$ cat config.mk
export PLATFORM = asap7
export DESIGN_NAME = fetch_queue
export DESIGN_NICKNAME = d
export VERILOG_FILES = /design/src/rtl/fetch_queue_pkg.sv /design/src/rtl/fetch_queue.sv
export SDC_FILE = /design/constraint.sdc
export NUM_CORES = 1
export LEC_CHECK = 0
export BUFFER_PORTS_ARGS = -buffer_cell BUFx2_ASAP7_75t_R
export CAP_MARGIN = 15
export CORE_UTILIZATION = 24
export CORNER = TC
export DETAILED_ROUTE_END_ITERATION = 10
export SYNTH_ARGS = -nofsm -noshare
export SYNTH_HDL_FRONTEND = slang
export SYNTH_SLANG_ARGS = --single-unit
$ cat constraint.sdc
# times in ps, capacitances in fF
create_clock -name clk -period 297 [get_ports clk]
set_input_delay 44.55 -clock clk [delete_from_list [all_inputs] [get_ports clk]]
set_output_delay 44.55 -clock clk [all_outputs]
set_load 5 [all_outputs]
$ cat src/rtl/fetch_queue_pkg.sv
// Shared definitions for the fetch queue: exception codes used across the
// pipeline and the layout of one queued fetch entry.
package fetch_queue_pkg;

    // Pipeline-wide exception codes; 0 means the fetch completed cleanly.
    localparam logic [4:0] EXC_NONE = 5'd0;
    localparam logic [4:0] EXC_ADEL = 5'd4;

    // One queued fetch: 32-bit PC, 32-bit instruction, 5-bit exception code (69 bits).
    typedef struct packed {
        logic [31:0] pc;
        logic [31:0] instr;
        logic [4:0]  exc;
    } fq_entry_t;

    // Build the stored entry. An address-error fetch never returned a real
    // instruction, so its word is replaced with 0 (a nop) before storage.
    function automatic fq_entry_t make_entry(input logic [31:0] pc,
                                             input logic [31:0] instr,
                                             input logic [4:0]  exc,
                                             input logic [4:0]  adel_code);
        fq_entry_t e;
        e.pc    = pc;
        e.instr = (exc == adel_code) ? 32'd0 : instr;
        e.exc   = exc;
        return e;
    endfunction

endpackage

$ cat src/rtl/fetch_queue.sv
// Instruction fetch queue between fetch and decode. First-word fall-through
// FIFO with flush, a hold that stops fetching past a faulting entry, and
// zeroed outputs (nop bubble) whenever the queue is empty.
module fetch_queue
    import fetch_queue_pkg::*;
#(
    parameter int         DEPTH    = 4,
    parameter logic [4:0] EXC_ADEL = fetch_queue_pkg::EXC_ADEL
) (
    input  logic                     clk,
    input  logic                     reset,
    input  logic                     flush,
    input  logic                     enq_valid,
    input  logic [31:0]              enq_pc,
    input  logic [31:0]              enq_instr,
    input  logic [4:0]               enq_exc,
    output logic                     enq_ready,
    output logic                     deq_valid,
    input  logic                     deq_ready,
    output logic [31:0]              deq_pc,
    output logic [31:0]              deq_instr,
    output logic [4:0]               deq_exc,
    output logic [$clog2(DEPTH):0]   count
);

    localparam int PTR_W = $clog2(DEPTH);
    localparam int CNT_W = PTR_W + 1;

    fq_entry_t            mem_q [DEPTH];
    logic [PTR_W-1:0]     head_q, head_d;
    logic [PTR_W-1:0]     tail_q, tail_d;
    logic [CNT_W-1:0]     count_q, count_d;
    logic                 exc_hold_q, exc_hold_d;

    logic                 do_enq;
    logic                 do_deq;
    fq_entry_t            head_entry;

    // Handshakes: accept only when there is room, no fault is pending and no flush.
    assign enq_ready = (count_q != CNT_W'(DEPTH)) && !exc_hold_q && !flush;
    assign deq_valid = (count_q != '0);
    assign do_enq    = enq_valid && enq_ready;
    assign do_deq    = deq_valid && deq_ready;
    assign count     = count_q;

    // Head presentation: stale storage is masked to zero when the queue is empty.
    always_comb begin
        // NOTE: every output of a combinational block gets a default first, so no path leaves it unassigned and no latch is inferred.
        deq_pc     = '0;
        deq_instr  = '0;
        deq_exc    = '0;
        head_entry = mem_q[head_q];
        if (deq_valid) begin
            deq_pc    = head_entry.pc;
            deq_instr = head_entry.instr;
            deq_exc   = head_entry.exc;
        end
    end

    // Next-state for pointers, occupancy and the fault hold.
    always_comb begin
        head_d     = head_q;
        tail_d     = tail_q;
        count_d    = count_q;
        exc_hold_d = exc_hold_q;
        if (flush) begin
            head_d     = '0;
            tail_d     = '0;
            count_d    = '0;
            exc_hold_d = 1'b0;
        end else begin
            if (do_enq) begin
                tail_d = tail_q + PTR_W'(1);
                if (enq_exc != EXC_NONE) begin
                    exc_hold_d = 1'b1;
                end
            end
            if (do_deq) begin
                head_d = head_q + PTR_W'(1);
            end
            case ({do_enq, do_deq})
                2'b10:   count_d = count_q + CNT_W'(1);
                2'b01:   count_d = count_q - CNT_W'(1);
                default: count_d = count_q;
            endcase
        end
    end

    // Control state register; synchronous reset wins over flush and traffic.
    always_ff @(posedge clk) begin
        // NOTE: sequential state uses non-blocking assignments so every register samples pre-edge values.
        if (reset) begin
            head_q     <= '0;
            tail_q     <= '0;
            count_q    <= '0;
            exc_hold_q <= 1'b0;
        end else begin
            head_q     <= head_d;
            tail_q     <= tail_d;
            count_q    <= count_d;
            exc_hold_q <= exc_hold_d;
        end
    end

    // Entry storage: written at the tail on an accepted enqueue.
    always_ff @(posedge clk) begin
        // NOTE: storage is deliberately not reset; count gating and output masking keep stale entries invisible.
        if (do_enq) begin
            mem_q[tail_q] <= make_entry(enq_pc, enq_instr, enq_exc, EXC_ADEL);
        end
    end

endmodule
[After elaboration in Yosys (flattened, before gate mapping)]
Memory sizes are Yosys's and may differ from the RTL's. A register that Yosys moved wholly into a read port is not among the register bits.
Cells that the tools add are included.
Word-level totals
  RAM bits: 276
  register bits after elaboration: 8
  output and inout port bits: 74
  logic and storage cells: 33
  memories: 1
Cells by class
  add/subtract/negate cells: 4
  multiplexer cells: 9
  equal/unequal tests: 4
  reductions and logical operators: 11
Memory list
  mem_q: words 4, width 69, rd ports 1, clocked after Yosys merged registers in 1, wr ports 1, line fetch_queue.sv:29  | fq_entry_t mem_q [DEPTH];
Operators with widths (count)
  32-bit 2-to-1 mux: 3
  3-bit one-hot mux with 2 select lines: 1
  5-bit by 3-bit equality test with 1-bit output, second input constant: 1
  5-bit 2-to-1 mux: 1
  5-bit nonzero test: 1
  2-bit by 1-bit adder with 2-bit output, second input constant: 2
  1-bit logical AND: 4
  2-bit 2-to-1 mux: 2
  3-bit by 1-bit adder with 3-bit output, second input constant: 1
  3-bit != test, second input constant: 1
  3-bit nonzero test: 1
  3-bit by 1-bit subtractor with 3-bit output, second input constant: 1
  2-bit by 1-bit equality test with 1-bit output, second input constant: 1
  2-bit equality test, second input constant: 1
  1-bit logical NOT: 2
  1-bit 2-to-1 mux: 2
  2-bit AND reduction: 1
  2-bit nonzero test: 1
  2-bit OR reduction: 1

[Longest topological paths before layout]
  depth after elaboration: 6
  gate-level depth with buffers: 8
  depth with buffers taken out: 4

[Worst setup path after synthesis]
OpenSTA, ideal clock, no wires.
  path kind: reg-to-output
  from: register count_q[1] (netlist: count[1])
  to: output enq_ready
  cell stages (with the launch flop): 7
  buffers on the path: 3
  arrival: 236.1 ps
  setup slack: 16.3 ps
  cell sequence: DFFHQNx1 NAND2x1 OR2x2 BUFx2 BUFx3 BUFx2 AND3x1
On the way
  cells in the longest elaborated chain, start to end: 3
RTL lines
  start: declaration: line fetch_queue.sv:32  | logic [CNT_W-1:0] count_q, count_d;
  start signal: assignment: line fetch_queue.sv:100  | count_q <= count_d;
  3-bit != test: line fetch_queue.sv:40  | assign enq_ready = (count_q != CNT_W'(DEPTH)) && !exc_hold_q && !flush;
  1-bit logical AND (2 in a row): line fetch_queue.sv:40
  end: declaration: line fetch_queue.sv:17  | output logic enq_ready,
Every way passes these cells.

==> out/summary.json <==
{
  "status": "finished, violations left",
  "violated_checks": "negative setup slack",
  "ys_top_cells_by_count": "DFFHQNx1 (286), INVx1 (221), AND4x1 (207)",
  "finalWeightedCongestion": 0.533,
  "period_needed_ps": 378,
  "ys_ff_latch": 286,
  "critPathMaxFanout": 10,
  "cp_endpoint_kind": "primary output",
  "final_hold_viol_count": 0,
  "antenna_cells_inserted": 0,
  "core_footprint_um2": 868,
  "die-width_um": 31.5,
  "critical_path_start_type": "register",
  "synth_most_common_cell": "DFFHQNx1",
  "num_vias": 17000,
  "n_fill_cell": 3744,
  "maxSlewHeadroom": 0.401,
  "category_of_the_critical_setup_timing_path": "register to primary output",
  "route.detailed.drc": 0,
  "synth_top_flop_cell": "DFFHQNx1",
  "dr.pass1.iters": 4,
  "viasPerCell": 7.99,
  "floorplan.rows": 109,
  "groute.usage.overall": 0.0730,
  "initial_core_util": 0.241,
  "final_cell_area_um2": 251,
  "timing.critical_path.slowest_stage_cell": "DFFHQNx3",
  "clock_latency_ps": 88,
  "number_of_pins_with_negative_max_slew_slack_in_the_final_report": 0,
  "maxCapViolations": 0,
  "drive_above_1_share": 0.349,
  "synthesized_net_count": 1747,
  "part_of_the_cycle_the_worst_path_needs": 1.27,
  "place_area_um2": 222,
  "number_of_global_route_vias_before_repair": 15200,
  "number_of_buffer_cells_added_on_primary_ports": 147,
  "finalWorstSetupSlack_ps": -80.8,
  "synth_area_leader": "DFFHQNx1",
  "max_clock_freq_mhz": 2650,
  "antenna_violating_nets_post_route": 0,
  "grt_start_max_net_pins": 82,
  "grt_setup_unrepaired": "true",
  "clock-skew-final_ps": 6.95,
  "hold_path.class": "primary input to register",
  "sequential_cell_area_fraction_in_the_yosys_report": 0.398,
  "wl_m4_um": 691,
  "synth.yosys.warnings": 1,
  "overall_power_after_layout_mw": 2.79,
  "area.growth.synth_to_final_pct": 20.1,
  "instances_no_fill": 2122,
  "timing.critical_path.cells": "BUFx6f > BUFx4f > BUFx6f > NAND2x1 > OA211x2 > OA21x2 > BUFx3",
  "synth_area_per_cell_um2": 0.125,
  "post-dp-hpwl_um": 3800,
  "power_leakage_nw": 277,
  "top_cell_by_count_worst_path": "BUFx6f",
  "syn_area_um2": 209,
  "drt-wirelength-per-cell_um": 2.97,
  "peakVddDrop_v": 0.00384,
  "cts-root-to-sink-buffers": 3,
  "layout.nets": 1913,
  "deepest_level_of_the_cts_h_tree": 1,
  "path_clk_slew_ps": 17,
  "cts_inserted_buffers": 18,
  "power.density_cell_area_nw_per_um2": 11100,
  "crit_path_max_incr_delay_ps": 67,
  "wl_m3_um": 2970,
  "num_io_pins": 148,
  "dieArea_um2": 995,
  "synth.distinct_cells": 25,
  "timing_worst_slew_pin_value_ps": 192,
  "clock-sinks": 286,
  "cts_root_buf": "BUFx8",
  "report.final.setup_viol": 70,
  "floorplan.die.height_um": 31.5,
  "fin_tns_setup_ps": -4967,
  "worst_ep_required_time_ps": 252,
  "wirelength_m2_um": 2490,
  "dpl_worst_slack_ps": 6.16,
  "post-place-cells": 1976,
  "synthDominantCellAreaShare": 0.398,
  "tritoncts_clock_tree": "done",
  "synth.top_cells.by_area": "DFFHQNx1 (40%), AND4x1 (10%), OA211x2 (7.9%)",
  "critical_path_arrival_ps": 333,
  "share_of_synthesized_registers_carrying_an_async_set_or_reset": 0,
  "drt-total-wl_um": 6290,
  "grt-ovfl-total": 0,
  "wire_length_of_the_first_global_routing_pass_um": 9120,
  "dr.first_iter.drc_count": 463,
  "synth_cells": 1673
}
## power by group
| group | leakage, nW | total, mW | switching, mW | internal (mW) |
|---|---|---|---|---|
| combinational | 203 | 0.449 | 0.202 | 0.247 |
| clock | 10.5 | 0.890 | 0.433 | 0.457 |
| sequential | 63.8 | 1.45 | 0.101 | 1.35 |
| total | 277 | 2.79 | 0.735 | 2.05 |
## flip-flops by register name, indices dropped and copies added (netlist names), named ones only
register / count
count: 3
head_q: 2
mem_q: 276
exc_hold_q: 1
tail_q: 2
## critical path, delay by kind of cell, from the launching register on
family | cells | cell delay (ps)
buf+inv | 4 | 103
compound gates | 2 | 60
flops | 1 | 67
simple gates | 1 | 9
## path summary, 6_finish.rpt
kind / startpoint / to / slack, ps / cells after the start
setup / recovery: register / deq_pc[10] / -81 / 7
hold / removal: enq_instr[29] / mem_q[3][34] / 6 / 4
setup reg to reg: count[2] / mem_q[0][60] / 4 / 9
hold reg to reg: mem_q[3][9] / mem_q[3][9] / 51 / 1
## cell usage in the layout (no fill, tap or decap), drive strengths merged
| master | count |
|---|---|
| NOR2 | 3 |
| OR2 | 3 |
| NAND2 | 141 |
| OA21 | 111 |
| INV | 225 |
| AND5 | 1 |
| CKINVDC | 1 |
| OR3 | 4 |
| BUF | 362 |
| OR4 | 5 |
| OA211 | 141 |
| AOI21 | 99 |
| DFFHQN | 286 |
| AND2 | 3 |
| AND3 | 9 |
| AND4 | 208 |
| AO21 | 112 |
| OAI21 | 65 |
| AOI211 | 1 |
| OR5 | 69 |
## stage by stage
stage                util  hold WS, ps
global route        0.290         1.99
global placement    0.256         51.3
detailed placement  0.256         51.7
CTS                 0.284         1.47
finish              0.290         5.88
floorplan               -         40.2
## cell type report
type / count / area (µm²) / share of cell area
inverters: 222 / 9.84 / 0.0391
flip-flops and latches: 286 / 83.5 / 0.332
clock inverters: 4 / 0.685 / 0.00273
clock buffers: 26 / 6.43 / 0.0256
multi-input cells: 975 / 102 / 0.406
well taps: 273 / 7.96 / 0.0317
repair buffers: 336 / 40.9 / 0.163
## layer usage
layer	part of all wire	track usage
M4	0.11	0.0215
M2	0.40	0.176
M6	0.0025	0.00186
M5	0.019	0.0108
M7	0.00064	0.000445
M3	0.47	0.145
## repair_timing
action | 4_1_cts | 5_1_grt
pin swaps | 21 | 27
hold buffers | 70 | 0
cloned | 18 | 12
resized for setup | 274 | 81
hold endpoints to repair | 140 | 0
setup buffers | 12 | 6
setup endpoints to repair | 71 | 180
## cells by family (layout without fill, tap and decap cells)
group                  count (synthesis)  after routing  synth area share
buffers and inverters                412            588             0.119
and+or+nand+nor                      446            446             0.211
AOI/OAI and AO/OA                    529            529             0.272
DFF                                  286            286             0.398
(Power assumes the default switching activity.)
